`src/rtl/ram_8x8_pkg.sv`:
```
// Shared sizing constants and helpers for the 8x8 register-file RAM.
package ram_8x8_pkg;
  localparam int WIDTH  = 8;
  localparam int DEPTH  = 8;
  localparam int ADDR_W = 3;

  localparam logic [WIDTH-1:0] RST_VAL = 8'h00;

  function automatic logic [DEPTH-1:0] onehot(
    input logic [ADDR_W-1:0] a
  );
    logic [DEPTH-1:0] v;
    v = '0;
    v[a] = 1'b1;
    return v;
  endfunction
endpackage

```
`src/rtl/ram_8x8_word.sv`:
```
// One WIDTH-bit storage word with synchronous reset and write enable.
module ram_8x8_word
  import ram_8x8_pkg::*;
(
  input  logic             clk,
  input  logic             rst,
  input  logic             we,
  input  logic [WIDTH-1:0] D,
  output logic [WIDTH-1:0] Q
);
  logic [WIDTH-1:0] r_q;

  always_ff @(posedge clk) begin
    if (rst) begin
      r_q <= RST_VAL;
    end else if (we) begin
      r_q <= D;
    end
  end

  assign Q = r_q;
endmodule

```
`src/rtl/ram_8x8.sv`:
```
// Single-port 8x8 flop RAM with registered read data.
// Define RAM8X8_WRITE_THROUGH_EN to make Q follow D on write cycles.
module ram_8x8
  import ram_8x8_pkg::*;
(
  input  logic              clk,
  input  logic              rst,
  input  logic [WIDTH-1:0]  D,
  output logic [WIDTH-1:0]  Q,
  input  logic [ADDR_W-1:0] addr,
  input  logic              we
);
  logic [DEPTH-1:0] w_wen;
  logic [WIDTH-1:0] w_mem [DEPTH];
  logic [WIDTH-1:0] w_rd;
  logic [WIDTH-1:0] r_q;

  assign w_wen = we ? onehot(addr) : '0;

  for (genvar i = 0; i < DEPTH; i++) begin : g_word
    ram_8x8_word u_word (
      .clk (clk),
      .rst (rst),
      .we  (w_wen[i]),
      .D   (D),
      .Q   (w_mem[i])
    );
  end

  assign w_rd = w_mem[addr];

  always_ff @(posedge clk) begin
    if (rst) begin
      r_q <= RST_VAL;
    end else if (!we) begin
      r_q <= w_rd;
`ifdef RAM8X8_WRITE_THROUGH_EN
    end else begin
      r_q <= D;
`endif
    end
  end

  assign Q = r_q;
endmodule

```
`config.mk`:
```
export PLATFORM = asap7
export DESIGN_NAME = ram_8x8
export DESIGN_NICKNAME = d
export VERILOG_FILES = /design/src/rtl/ram_8x8_pkg.sv /design/src/rtl/ram_8x8_word.sv /design/src/rtl/ram_8x8.sv
export SDC_FILE = /design/constraint.sdc
export NUM_CORES = 1
export LEC_CHECK = 0
export BUFFER_PORTS_ARGS = -buffer_cell BUFx3_ASAP7_75t_R
export CAP_MARGIN = 15
export CELL_PAD_IN_SITES_DETAIL_PLACEMENT = 2
export CELL_PAD_IN_SITES_GLOBAL_PLACEMENT = 2
export CORE_UTILIZATION = 40
export CORNER = BC
export CTS_BUF_LIST = BUFx4_ASAP7_75t_R BUFx8_ASAP7_75t_R BUFx16f_ASAP7_75t_R
export CTS_CLUSTER_SIZE = 12
export DETAILED_ROUTE_END_ITERATION = 8
export PLACE_DENSITY = 0.81
export SETUP_SLACK_MARGIN = 10.0
export SLEW_MARGIN = 10
export SYNTH_ARGS = -nofsm -noshare
export SYNTH_HDL_FRONTEND = slang
export SYNTH_HIERARCHICAL = 1
export SYNTH_MINIMUM_KEEP_SIZE = 0
export SYNTH_SLANG_ARGS = --single-unit
```
`constraint.sdc`:
```
# times in ps, capacitances in fF
create_clock -name clk -period 260 [get_ports clk]
set_input_delay 78 -clock clk [delete_from_list [all_inputs] [get_ports clk]]
set_output_delay 78 -clock clk [all_outputs]
set_load 1 [all_outputs]
```
# Word level (Yosys, flattened, before mapping)
# Index checks and enable logic that the tools add are counted.
totals:
  reg_bits: 72
  latchBits: 0
  ram_bits: 0
  mem_bits_ro: 0
  input_bits: 14
  word_cells: 20
  n_memories: 0
op_classes:
  addsub: 0
  multipliers: 0
  div: 0
  magnitude_cmp: 3
  n_eq_ne: 0
  shift: 0
  n_mux: 6
  n_bitwise: 1
  reduce_logical: 1
ops:
  columns: ["operator", "n"]
  rows:
  - ["$bmux 8 s3", 1]
  - ["$mux 8", 3]
  - ["$ge 4x4->1 const B", 1]
  - ["$lt 3x4->1 const B", 1]
  - ["$not 3->4", 1]
  - ["$demux 1 s3", 1]
  - ["$ge 3x1->1 const B", 1]
  - ["$logic_and 1x1->1", 1]
  - ["$mux 1", 1]

# Depth between registers and ports, before layout
# Gate-level depths: netlist of the first run.
logic_depth:
  word_depth: 5
  mapped_depth: 8

# Hierarchy
# The synthesis of the first run kept the hierarchy.
by_module_without_submodules:
  columns: ["mod", "instances", "cells_per_inst", "area_per_inst_um2", "seq_area_each_um2"]
  rows:
  - ["ram_8x8_word", 8, 42, 5.409, 2.333]
  - ["ram_8x8", 1, 137, 14.493, 2.333]

# Least setup slack after synthesis of the first run
# Ideal clock, no wire load.
synth_path:
  path_type: "input to register"
  from: "input port addr[0]"
  to: "register g_word[2].u_word.r_q[6]"
  setup_time_ps: 14.2
  t_arrival_ps: 202.8
  required_ps: 245.8
  path_slack_ps: 43.0
  cell_stages: 8
  cell_sequence: "BUFx6f INVx4 BUFx2 AND2x2 AND2x2 BUFx6f OR2x2 AOI21x1"
synth_between:
  elab_chain_cells: 5
synth_lines:
  columns: ["item", "line", "text"]
  rows:
  - ["from (decl)", "ram_8x8.sv:10", "input logic [ADDR_W-1:0] addr,"]
  - ["$lt 3x4->1 (implied by the code) or $ge 3x1->1 (tied branches)", "ram_8x8_pkg.sv:14", "v[a] = 1'b1;"]
  - ["$logic_and 1x1->1 (implied by the code)", "ram_8x8_pkg.sv:14", null]
  - ["$mux 1 (implied by the code)", "ram_8x8_pkg.sv:14", null]
  - ["$demux 1 s3 *", "ram_8x8_pkg.sv:14", null]
  - ["$mux 8 *", "ram_8x8.sv:18", "assign w_wen = we ? onehot(addr) : '0;"]
  - ["named net w_wen[2]", "ram_8x8.sv:13", "logic [DEPTH-1:0] w_wen;"]
  - ["to (signal assigned)", "ram_8x8_word.sv:15", "r_q <= RST_VAL;"]
  - ["to (signal assigned)", "ram_8x8_word.sv:17", "r_q <= D;"]
  - ["to (decl)", "ram_8x8_word.sv:11", "logic [WIDTH-1:0] r_q;"]
# The timed path passes the listed nets; every way through them passes the cells marked *.
# A chain may end at the register's enable or synchronous reset.

==> metrics.sh, run 1 <==
RUN_STATUS='finished clean'
DIE_X_UM=14.0
FINALCRITPERIODSHARE_PCT=73.7
NETLIST_TOP_CELLS_AREA='DFFHQNx1_ASAP7_75t_R (36%), AOI21x1_ASAP7_75t_R (15%), NAND2x1_ASAP7_75t_R (9.7%), OR2x4_ASAP7_75t_R (9.7%), AO21x1_ASAP7_75t_R (6.1%)'
POST_CTS.RESIZED_INSTANCES=0
VIA_COUNT_OF_THE_FIRST_GLOBAL_ROUTING_PASS=3801
LEAKAGEPOWER_nW=45.8
RR_ENDPOINT='Q[2]$_SDFFE_PP0N_'
CLK_TRANSITION_REPORTED_PATHS_PS=16
OVERFLOW=0
TIMING_HOLD_VIOLATIONS_FINAL=0
AREAGROWTHSYNTHTOFINISH_PCT=8.28
ANT_NETS=0
DESIGN_AREA_UM2=62.5
CORE_REGION_AREA_UM2=142
FINAL_CRITICAL_PATH_TIME_INCLUDING_I_O_DELAYS_AND_SETUP_PS=192
SYN_INST=473
WORSTPATHREQUIRED_PS=182
FF2FF_SETUP_SLACK_PS=131
DRIVE_GT1_SHARE_PCT=34.3
DPL_CELL_AREA_UM2=61.3
WORSTSETUPSTARTPOINTTYPE='register'
AVGSYNTHCELLAREA_UM2=0.122
GRT_MAX_DEGREE=36
GRT_PASS1_WL_UM=1920
NUM_ANTENNA_CELLS=0
POST_SYNTH_INSTANCE_AREA_UM2=57.8
TRITONCTS_NUM_SINKS=72
YOSYSTOPAREACELLSHARE_PCT=36.3
POWER.TOTAL_W=0.000792
DRC=0
YS.WARNINGS.COUNT=40
CTS_TREE='built'
DESIGN.FINAL.NETS=513
SETUP_VIOL_COUNT_FINAL=0
DIE_Y_UM=14.0
TIMING.RR.START='g_word[7].u_word/Q[2]$_SDFFE_PP0P_'
FIN_WORST_SKEW_PS=3.43
SYNTH_ASYNC_SR_FLOP_SHARE_PCT=0
DRT_FIRST_ITER_VIOLATIONS=46
POWER.DENSITY_nW_PER_UM2=12700
FINALWIRELENGTH_UM=1220
ROUTABILITYCONGESTION=0.533
R2R.WORST_PATH.CELLS=5
VDD_DROP_MAX_uV=2650
HTREE_LEVELS=3
DP_SLACK_PS=34.6
CTS_SETUP_BUFFERS=0
WORSTMARGINPINSLEW_PS=139
SETUP_WS_PS=68.3
NETLIST.TOP_CELL.BY_AREA='DFFHQNx1_ASAP7_75t_R'
SYNTH_CELL_TYPE_COUNT=17
DRT_FIRST_PASS_ITERS=3
WORSTSKEWPAIRLATENCY_PS=47
OVERALL_GLOBAL_ROUTING_RESOURCE_USAGE_PCT=7.94
HOLD_CRITICAL_PATH_ENDPOINT='g_word[7].u_word/Q[4]$_SDFFE_PP0P_'
ENDPOINT_KIND='output pin'
HOLD_PATH_CLASS='register to register'
CAP_VIOLATIONS=0
FINAL_LAYOUT_SETUP_TOTAL_NEGATIVE_SLACK_PS=0
POST-DP-HPWL_UM=871
SLEW_HEADROOM_PCT=56.6
WORST-SETUP-PATH-TYPE='register to output pin'
IOPINCOUNT=22
POSTSYNTHREGISTERBITS=72
FLOORPLAN.DIE_AREA_UM2=196
RSZ0062_AT_GRT='no'
CTS-BUFFERS-INSERTED=9
ROUTE.DETAILED.VIAS_PER_INST=6.23
YOSYS_MOST_USED_DFF='DFFHQNx1_ASAP7_75t_R'
SEQ_TOTAL_AREA_YOSYS_PCT=36.3
ROUTED-VIA-COUNT=3672
PLACEMENTROWS=44
BUFFER_PORTS.INSERTED=21
FMAX_MHz=5220
HOLDPATHSTAGES=2
FLOORPLAN.INITIALDENSITY_PCT=40.6
FILL_CELLS=929
CELL_AT_THE_ROOT_OF_THE_CLOCK_TREE='BUFx4_ASAP7_75t_R'
NET_COUNT_OF_THE_MAPPED_NETLIST=487
CRIT_ARRIVAL_PS=114
CTS_BUFFER_DEPTH=2
DRV_SLEW=0
CRIT_PATH_MAX_FANOUT=2
ROUTED_WIRE_LENGTH_PER_INSTANCE_UM=2.07
CTSHOLDBUFFERS=0
HOLDCRITSTARTPOINT='g_word[7].u_word/Q[4]$_SDFFE_PP0P_'
## how the worst max path moves through the flow
stage | from | to | slack (ps)
floorplan | addr[0] | g_word[2].u_word/Q[6]$_SDFFE_PP0P_ | 43
global placement | addr[2] | g_word[1].u_word/Q[7]$_SDFFE_PP0P_ | 35
detailed placement | addr[2] | g_word[1].u_word/Q[7]$_SDFFE_PP0P_ | 35
CTS | Q[0]$_SDFFE_PP0N_ | Q[0] | 68
global route | Q[0]$_SDFFE_PP0N_ | Q[0] | 64
finish | Q[0]$_SDFFE_PP0N_ | Q[0] | 68
## synth_stat cells (6+ instances only)
| library cell | n |
|---|---|
| AO222x2_ASAP7_75t_R | 8 |
| DFFHQNx1_ASAP7_75t_R | 72 |
| NAND2x1_ASAP7_75t_R | 64 |
| BUFx2_ASAP7_75t_R | 13 |
| AND2x2_ASAP7_75t_R | 37 |
| AO21x1_ASAP7_75t_R | 40 |
| AOI21x1_ASAP7_75t_R | 72 |
| BUFx6f_ASAP7_75t_R | 10 |
| INVx1_ASAP7_75t_R | 73 |
| OR2x2_ASAP7_75t_R | 16 |
| OA21x2_ASAP7_75t_R | 8 |
| AND3x1_ASAP7_75t_R | 6 |
| OR2x4_ASAP7_75t_R | 48 |
## metrics by stage
step	std cells	hold WS (ps)	utilization (%)
final	589	46.8	43.9
after global routing	589	47.7	43.9
after CTS	589	46.8	43.9
after detailed placement	576	46.3	43.0
after global placement	576	46.1	43.0
after floorplan	473	45.3	-
## worst max-delay path, cell delays in order (launching register included)
cell	delay, ps
DFFHQNx1_ASAP7_75t_R	44
INVx1_ASAP7_75t_R	9
BUFx3_ASAP7_75t_R	13
## cells in the final DEF, fill, tap and decap left out, drive strengths merged
cell type / instances
AND2: 37
AND3: 6
AO21: 40
AO222: 8
AOI21: 72
BUF: 52
DFFHQN: 72
INV: 76
NAND2: 64
NOR2: 2
OA21: 8
OR2: 64
## logic make-up after synthesis
group           Yosys count  share of synthesized area [%]
compound gates          128                           24.4
flops                    72                           36.3
buf+inv                 100                           10.6
simple gates            173                           28.6
## report_power, final
group | total [W] | switching [W] | leakage [nW] | internal [W]
Combinational | 0.000111 | 0.0000636 | 33.1 | 0.0000473
Clock | 0.000243 | 0.000140 | 0.902 | 0.000103
Sequential | 0.000438 | 0.00000655 | 11.8 | 0.000431
Total | 0.000792 | 0.000210 | 45.8 | 0.000582
## state kept, by name, summed over array words and instances (netlist names)
register and flops:
g_word.u_word/Q 64, Q 8
## metal layers
metal  GRT usage (%)  wire length (µm)
M7                 0                 0
M6                 0                 0
M5              2.55                29
M4              1.59                38
M3              16.1               585
M2              18.2               563
## cell type report
cell class	instances	area, µm²	area share (%)
Clock inverter	2	0.117	0.186
Multi-Input combinational cell	301	30.6	49.0
Timing Repair Buffer	41	3.82	6.11
Clock buffer	11	1.12	1.79
Tap cell	88	2.57	4.10
Inverter	74	3.28	5.24
Sequential cell	72	21.0	33.6
Note: power is estimated with default switching activity, not from simulation.
==> inputs of run 2 (changes only) <==
Clock period 260 ps to 180 ps, I/O delays scaled along.
==> run 2 against run 1 <==
  * Worst setup slack worse by 57 ps
  * Non-clock buffer count up 29
  * Clock skew down 0.50 ps
  * Wire length increased by 7.6%
  * Cell count up 5.4%
  * Die area did not move
  * Hold slack lost 23 ps
  * Via count rose by 6.0%
  * Core utilization increased by 2.7 points
  * Critical endpoint is now Q[7]
  * Largest cell class unchanged
  * Largest power group unchanged
  * Highest routed layer unchanged
==> metrics.sh, run 2 (same netlist as run 1, synthesis figures left out) <==
POWER.DENSITY_nW_PER_UM2=18600  # was 12700 nW/µm²
DRC=0  # unchanged
TIMING.CRITICAL_PATH.SLOWEST_CELL_DELAY_PS=44  # about the same
ENDPOINT_KIND='output pin'  # unchanged
WORST_PATH_MAX_DELAY_CELL='DFFHQNx1_ASAP7_75t_R'  # unchanged
IOPINCOUNT=22  # unchanged
DRT_FIRST_ITER_VIOLATIONS=34  # was 46
FINAL_COMMON_CELL='INVx1_ASAP7_75t_R'  # unchanged
INTERNAL-POWER_W=0.000909  # was 0.000582 W
OVERFLOW=0  # unchanged
FINAL_CRITICAL_PATH_TIME_INCLUDING_I_O_DELAYS_AND_SETUP_PS=168
SETUP_WS_PS=11.7  # was 68.3 ps
WORSTSETUPSTARTPOINTTYPE='register'  # unchanged
DIE_X_UM=14.0  # unchanged
WORSTMARGINPINSLEW_PS=57.7  # was 139 ps
SWITCHING_SHARE_PCT=26.3  # was 26.5%
NUM_ANTENNA_CELLS=0  # unchanged
ROUTABILITYCONGESTION=0.557  # was 0.533
CTS_BUFFER_DEPTH=2  # unchanged
LAYOUT_COMMON_CELLS='INVx1_ASAP7_75t_R (73), DFFHQNx1_ASAP7_75t_R (72), AOI21x1_ASAP7_75t_R (72)'  # unchanged
CAP_VIOLATIONS=0  # unchanged
GRT_PASS1_WL_UM=2070  # was 1920 µm
FLOORPLAN.INITIALDENSITY_PCT=40.6  # unchanged
LARGEST_REGISTER_FF_COUNT=64  # unchanged
CELL_AT_THE_ROOT_OF_THE_CLOCK_TREE='BUFx4_ASAP7_75t_R'  # unchanged
CTS_TREE='built'  # unchanged
POST-DP-HPWL_UM=946  # was 871 µm
FILL_CELLS=934  # was 929
CRIT_BUF_INV=2  # unchanged
POWER_FRAC_COMB_PCT=14.9  # was 14.0%
PLACEMENTROWS=44  # unchanged
CORE_REGION_AREA_UM2=142  # unchanged
DIE_Y_UM=14.0  # unchanged
VDD_DROP_MAX_uV=4480  # was 2650 µV
CRIT_ARRIVAL_PS=114  # about the same
TRITONCTS_NUM_SINKS=72  # unchanged
OVERALL_GLOBAL_ROUTING_RESOURCE_USAGE_PCT=8.66  # was 7.94%
P_SW_W=0.000325  # was 0.000210 W
FIN_WORST_HOLD_SLACK_PS=23.8  # was 46.8 ps
FINALWIRELENGTH_UM=1310  # was 1220 µm
FIN_WORST_SKEW_PS=2.93  # was 3.43 ps
M2_USAGE_GRT_PCT=19.4  # was 18.2%
DRIVE_GT1_SHARE_PCT=39.4  # was 34.3%
FMAX_MHz=5940
WORSTPATHREQUIRED_PS=126  # was 182 ps
WORST-SETUP-PATH-TYPE='register to output pin'  # unchanged
DRV_SLEW=0  # unchanged
HOLD_PATH_CLASS='input port to register'  # was register to register
RUN_STATUS='finished clean'  # unchanged
DRT_FIRST_PASS_ITERS=3  # unchanged
LEAKAGEPOWER_nW=49.8  # was 45.8 nW
CTSHOLDBUFFERS=0  # unchanged
TIMING_HOLD_VIOLATIONS_FINAL=0  # unchanged
GRT-BUSIEST-LAYER='M2'  # unchanged
RSZ0062_AT_GRT='yes'  # was no
GRT_USE_M3_PCT=18.1  # was 16.1%
FLOORPLAN.DIE_AREA_UM2=196  # unchanged
GRT_UTIL_M4_PCT=1.85  # was 1.59%
CRIT_FAMILY='flip-flops'  # unchanged
ROUTED-VIA-COUNT=3892  # was 3672
DESIGN.FINAL.NETS=542  # was 513
ANT_NETS=0  # unchanged
FINALCRITPERIODSHARE_PCT=93.5
CLKPWRFRAC_PCT=33.9  # was 30.7%
AREAGROWTHSYNTHTOFINISH_PCT=14.8  # was 8.28%
ROUTE.DETAILED.VIAS_PER_INST=6.27  # was 6.23
CTS-BUFFERS-INSERTED=9  # unchanged
SETUP_VIOL_COUNT_FINAL=0  # unchanged
DP_SLACK_PS=-8.20  # was 34.6 ps
ROUTED_WIRE_LENGTH_PER_INSTANCE_UM=2.11  # was 2.07 µm
POWER.SEQUENTIAL.FRACTION_PCT=51.2  # was 55.3%
SLEW_HEADROOM_PCT=82.0  # was 56.6%
CLK_TRANSITION_REPORTED_PATHS_PS=17  # was 16 ps
CRIT_PATH_CELL_TRACE='INVx1 -> BUFx3'  # unchanged
POST_CTS.RESIZED_INSTANCES=0  # unchanged
BUFFER_PORTS.INSERTED=21  # unchanged
GRT_MAX_DEGREE=32  # was 36
CRIT_PATH_MAX_FANOUT=2  # unchanged
WORSTSKEWPAIRLATENCY_PS=47  # about the same
FINAL_UTIL_PCT=46.6  # was 43.9%
HTREE_LEVELS=3  # unchanged
VIA_COUNT_OF_THE_FIRST_GLOBAL_ROUTING_PASS=3997  # was 3801
==> run 2: cell count changes in the layout (fill, tap and decap cells not counted), sizes merged <==
cell and change:
INV +1, BUF +31
==> run 2: layout make-up <==
| cell class | instances | area (µm²) | share of cell area (%) |
|---|---|---|---|
| Timing Repair Buffer | 70 | 6.88 | 10.4 |
| Clock buffer | 13 | 1.47 | 2.22 |
| Tap cell | 88 | 2.57 | 3.87 |
| Sequential cell | 72 | 21.0 | 31.7 |
| Clock inverter | 3 | 0.190 | 0.286 |
| Inverter | 74 | 3.31 | 4.99 |
| Multi-Input combinational cell | 301 | 30.9 | 46.6 |
==> run 2: stage by stage <==
stage / TNS, ps / power (W) / cells / cell area (µm²)
final: 0 / 0.00123 / 621 / 66.3
after CTS: 0 / 0.00124 / 617 / 66.0
after global routing: 0 / 0.00127 / 621 / 66.3
after global placement: -72.5 / 0.000829 / 596 / 63.9
after floorplan: 0 / 0.000776 / 473 / 58.2
after detailed placement: -124 / 0.000832 / 596 / 63.9
==> run 2: timing repair <==
action                                  4_1_cts  5_1_grt
pin swaps                                     0        0
setup buffers                                 5        4
endpoints found under the setup margin        5        8
==> run 2: path summary, 6_finish.rpt <==
kind / start / slack (ps) / endpoint / cells past startpoint
worst max-delay path: Q[7]$_SDFFE_PP0N_ / 12 / Q[7] / 2
worst min-delay path: rst / 24 / g_word[5].u_word/Q[5]$_SDFFE_PP0P_ / 2
worst max register to register: g_word[5].u_word/Q[4]$_SDFFE_PP0P_ / 50 / Q[4]$_SDFFE_PP0N_ / 5
worst min register to register: g_word[2].u_word/Q[4]$_SDFFE_PP0P_ / 47 / g_word[2].u_word/Q[4]$_SDFFE_PP0P_ / 2
==> run 2: power groups by stage <==
stage | Clock [W] | Combinational (W) | Sequential [W]
global placement | 0 | 0.000175 | 0.000654
floorplan | 0 | 0.000124 | 0.000652
finish | 0.000419 | 0.000184 | 0.000631
CTS | 0.000425 | 0.000182 | 0.000632
detailed placement | 0 | 0.000178 | 0.000654
global route | 0.000442 | 0.000192 | 0.000632
==> run 2: layer usage <==
layer	wire, µm	part of all wire [%]
M2	571	44
M3	662	51
M4	51	3.9
M5	24	1.8
M6	0	0
M7	0	0
==> run 2: worst reg2reg max path, stage delays in order, from the launching register on <==
cell and delay [ps]:
DFFHQNx1_ASAP7_75t_R 41, INVx1_ASAP7_75t_R 9, AND2x2_ASAP7_75t_R 15, AO21x1_ASAP7_75t_R 15, AO222x2_ASAP7_75t_R 30, OA21x2_ASAP7_75t_R 17
==> inputs of run 3 (changes only) <==
Settings changed: ABC_AREA set to 1, GPL_ROUTABILITY_DRIVEN set to 0, HOLD_SLACK_MARGIN set to 5.0, PLACE_DENSITY 0.81 to 0.78.
==> run 3 against run 2 <==
  * Via count increased by 5.1%
  * Maximum frequency increased by 1.8%
  * Area after synthesis increased by 27%
  * Global-route usage decreased by 1.0 points
  * Cell count increased by 9.3%
  * Total power increased by 6.3%
  * Combinational power increased by 56%
  * Clock skew decreased by 0.53 ps
  * Worst setup slack improved by 3.0 ps
  * Clock power decreased by 7.9%
  * Synthesized cell count increased by 14%
  * Sequential share of layout area decreased by 5.1 points
==> metrics.sh, run 3 <==
SYN_INST=541  # was 473
CTSHOLDBUFFERS=0  # unchanged
FINALWIRELENGTH_UM=1400  # was 1310 µm
SLEW_HEADROOM_PCT=82.2  # was 82.0%
WORSTPATHREQUIRED_PS=126  # about the same
LARGEST_REGISTER_FF_COUNT=64  # unchanged
CLK_TRANSITION_REPORTED_PATHS_PS=19  # was 17 ps
OVERALL_GLOBAL_ROUTING_RESOURCE_USAGE_PCT=7.62  # was 8.66%
NUM_ANTENNA_CELLS=0  # unchanged
DPL_CELL_AREA_UM2=77.5  # was 63.9 µm²
TIMING.CRITICAL_PATH.SLOWEST_CELL_DELAY_PS=38  # was 44 ps
DRC=0  # unchanged
FINAL_COMMON_CELL='NOR2x2_ASAP7_75t_R'  # was INVx1_ASAP7_75t_R
NET_COUNT_OF_THE_MAPPED_NETLIST=555  # was 487
RSZ0062_AT_GRT='yes'  # unchanged
BUFFER_PORTS.INSERTED=21  # unchanged
SETUP_VIOL_COUNT_FINAL=0  # unchanged
POST_SYNTH_INSTANCE_AREA_UM2=73.2  # was 57.8 µm²
CTS_BUFFER_DEPTH=2  # unchanged
TIMING.RR.START='g_word[6].u_word/Q[2]$_SDFFE_PP0P_'  # was g_word[5].u_word/Q[4]$_SDFFE_PP0P_
ROUTED-VIA-COUNT=4092  # was 3892
CRIT_PATH_CELL_TRACE='INVx1 -> BUFx3'  # unchanged
LAYOUT_COMMON_CELLS='NOR2x2_ASAP7_75t_R (131), INVx1_ASAP7_75t_R (92), OAI21x1_ASAP7_75t_R (77)'  # was INVx1_ASAP7_75t_R (73), DFFHQNx1_ASAP7_75t_R (72), AOI21x1_ASAP7_75t_R (72)
YS.WARNINGS.COUNT=40  # unchanged
CRIT_START='Q[4]$_SDFFE_PP0N_'  # was Q[7]$_SDFFE_PP0N_
HOLD_CRITICAL_PATH_ENDPOINT='g_word[7].u_word/Q[0]$_SDFFE_PP0P_'  # was g_word[5].u_word/Q[5]$_SDFFE_PP0P_
PLACEMENTROWS=49  # was 44
SEQ_TOTAL_AREA_YOSYS_PCT=28.7  # was 36.3%
FINAL_CRITICAL_PATH_TIME_INCLUDING_I_O_DELAYS_AND_SETUP_PS=165  # was 168 ps
FMAX_MHz=6050  # was 5940 MHz
CTS_TREE='built'  # unchanged
AVGSYNTHCELLAREA_UM2=0.135  # was 0.122 µm²
CELL_AT_THE_ROOT_OF_THE_CLOCK_TREE='BUFx4_ASAP7_75t_R'  # unchanged
RR_ENDPOINT='Q[2]$_SDFFE_PP0N_'  # was Q[4]$_SDFFE_PP0N_
ROUTE.DETAILED.VIAS_PER_INST=6.03  # was 6.27
ROUTED_WIRE_LENGTH_PER_INSTANCE_UM=2.06  # was 2.11 µm
POSTSYNTHREGISTERBITS=72  # unchanged
HTREE_LEVELS=3  # unchanged
GRT_MAX_DEGREE=17  # was 32
HOLDCRITSTARTPOINT='D[0]'  # was rst
VIA_COUNT_OF_THE_FIRST_GLOBAL_ROUTING_PASS=4338  # was 3997
DIE_Y_UM=15.5  # was 14.0 µm
FINAL_NON_FILLER_CELLS=679  # was 621
RUN_STATUS='finished clean'  # unchanged
VDD_DROP_MAX_uV=3890  # was 4480 µV
WORSTMARGINPINSLEW_PS=56.9  # was 57.7 ps
POST-DP-HPWL_UM=1080  # was 946 µm
LEAKAGEPOWER_nW=50.2  # was 49.8 nW
DIE_X_UM=15.5  # was 14.0 µm
SYNTH_ASYNC_SR_FLOP_SHARE_PCT=0  # unchanged
FIN_WORST_SKEW_PS=2.41  # was 2.93 ps
TIMING_HOLD_VIOLATIONS_FINAL=0  # unchanged
CRIT_PATH_MAX_FANOUT=2  # unchanged
CRIT_BUF_INV=2  # unchanged
CORE_REGION_AREA_UM2=179  # was 142 µm²
WORSTSKEWPAIRLATENCY_PS=48  # was 47 ps
CTS-BUFFERS-INSERTED=9  # unchanged
CRIT_ARRIVAL_PS=111  # was 114 ps
WORST-SETUP-PATH-TYPE='register to output pin'  # unchanged
YOSYSMOSTFREQUENTCELL='NOR2x2_ASAP7_75t_R'  # was INVx1_ASAP7_75t_R
FF2FF_SETUP_SLACK_PS=61  # was 50 ps
HOLD_PATH_CLASS='input port to register'  # unchanged
YOSYSTOPAREACELLSHARE_PCT=28.7  # was 36.3%
ENDPOINT_KIND='output pin'  # unchanged
NETLIST_TOP_CELLS_AREA='DFFHQNx1_ASAP7_75t_R (29%), NOR2x2_ASAP7_75t_R (26%), OAI21x1_ASAP7_75t_R (12%), INVx1_ASAP7_75t_R (5.6%), NOR2x1_ASAP7_75t_R (5.4%)'  # was DFFHQNx1_ASAP7_75t_R (36%), AOI21x1_ASAP7_75t_R (15%), NAND2x1_ASAP7_75t_R (9.7%), OR2x4_ASAP7_75t_R (9.7%), AO21x1_ASAP7_75t_R (6.1%)
DRT_FIRST_ITER_VIOLATIONS=56  # was 34
AREAGROWTHSYNTHTOFINISH_PCT=7.81  # was 14.8%
GRT_PASS1_WL_UM=2250  # was 2070 µm
NETLIST.TOP_CELL.BY_AREA='DFFHQNx1_ASAP7_75t_R'  # unchanged
CRIT_FAMILY='flip-flops'  # unchanged
FINAL_LAYOUT_SETUP_TOTAL_NEGATIVE_SLACK_PS=0  # unchanged
FINALCRITPERIODSHARE_PCT=91.8  # was 93.5%
CAP_VIOLATIONS=0  # unchanged
FILL_CELLS=1128  # was 934
WORST_PATH_MAX_DELAY_CELL='DFFHQNx1_ASAP7_75t_R'  # unchanged
OVERFLOW=0  # unchanged
WORSTSETUPSTARTPOINTTYPE='register'  # unchanged
SYNTH_CELL_TYPE_COUNT=21  # was 17
FLOORPLAN.DIE_AREA_UM2=241  # was 196 µm²
DRT_FIRST_PASS_ITERS=4  # was 3
ANT_NETS=0  # unchanged
HOLDPATHSTAGES=3  # was 2
DESIGN_AREA_UM2=78.9  # was 66.3 µm²
TRITONCTS_NUM_SINKS=72  # unchanged
DRIVE_GT1_SHARE_PCT=42.0  # was 39.4%
DESIGN.FINAL.NETS=591  # was 542
POWER.DENSITY_nW_PER_UM2=16600  # was 18600 nW/µm²
IOPINCOUNT=22  # unchanged
NUMPLACEDINSTANCES=664  # was 596
R2R.WORST_PATH.CELLS=7  # was 5
DRV_SLEW=0  # unchanged
TOP_CELLS_BY_COUNT_SYNTH='NOR2x2_ASAP7_75t_R (131), INVx1_ASAP7_75t_R (94), OAI21x1_ASAP7_75t_R (77)'  # was INVx1_ASAP7_75t_R (73), AOI21x1_ASAP7_75t_R (72), DFFHQNx1_ASAP7_75t_R (72)
FLOORPLAN.INITIALDENSITY_PCT=41.0  # was 40.6%
YOSYS_MOST_USED_DFF='DFFHQNx1_ASAP7_75t_R'  # unchanged
[run 3: cell count changes in the layout (fill, tap and decap cells not counted), sizes merged, moves of 29 or more]
cell and change:
AND2 -37, INV +33, OR2 -48, NAND2 -39, AOI21 -64, OAI21 +77, AO21 -40, NOR2 +174
BUF -29
[run 3: metrics by stage]
stage	total power (W)	setup WS (ps)	hold WS, ps	util (%)
6_report	0.00131	14.8	34.2	44.2
5_1_grt	0.00135	8.86	32.1	44.2
4_1_cts	0.00133	11.6	32.3	44.2
3_5_place_dp	0.000951	0.117	48.0	43.4
3_3_place_gp	0.000946	1.17	47.2	43.4
2_1_floorplan	0.000888	7.83	45.7	-
[run 3: how the worst max path moves through the flow]
stage                     cells after the start                            endpoint  slack [ps]
after floorplan                               8  g_word[7].u_word/Q[0]$_SDFFE_PP0P_           8
after global placement                        7  g_word[1].u_word/Q[5]$_SDFFE_PP0P_           1
after detailed placement                      8  g_word[3].u_word/Q[4]$_SDFFE_PP0P_         0.1
after CTS                                     2                                Q[5]          12
after global routing                          2                                Q[5]           9
final                                         2                                Q[4]          15
[run 3: worst register-to-register path, delay by kind of cell (launching register included)]
family	cells	stage delay [ps]
and+or+nand+nor	5	54
DFF	1	36
buffers and inverters	1	13
AOI/OAI and AO/OA	1	9
[run 3: layer usage]
layer  track usage [%]  wire (µm)
M7                   0          0
M6                   0          0
M5                2.20         27
M4                1.45         38
M3                15.8        725
M2                17.4        609
[run 3: layout make-up]
cell class | instances | area (µm²) | share of cell area [%]
Clock buffer | 11 | 1.20 | 1.51
Clock inverter | 4 | 0.248 | 0.314
Inverter | 114 | 8.38 | 10.6
Multi-Input combinational cell | 337 | 40.7 | 51.6
Sequential cell | 72 | 21.0 | 26.6
Tap cell | 98 | 2.86 | 3.62
Timing Repair Buffer | 43 | 4.52 | 5.73
[run 3: where the power goes]
| part | total [W] | switching (W) | leakage, nW | internal, W |
|---|---|---|---|---|
| Sequential | 0.000639 | 0.00000673 | 11.8 | 0.000632 |
| Clock | 0.000386 | 0.000221 | 1.06 | 0.000165 |
| Combinational | 0.000287 | 0.000191 | 37.4 | 0.0000956 |
[run 3: cells by family (layout without fill, tap and decap cells)]
kind of cell,count (synthesis),after routing,share of synthesized area [%]
AOI/OAI and AO/OA,104,104,16.5
buffers and inverters,132,172,15.7
and+or+nand+nor,233,233,39.1
DFF,72,72,28.7
[run 3: what timing repair did]
| item | CTS | global route |
|---|---|---|
| endpoints found under the setup margin | 0 | 2 |
| hold endpoints to repair | 0 | 0 |
| gates resized for setup | 0 | 1 |
| setup buffers | 0 | 0 |
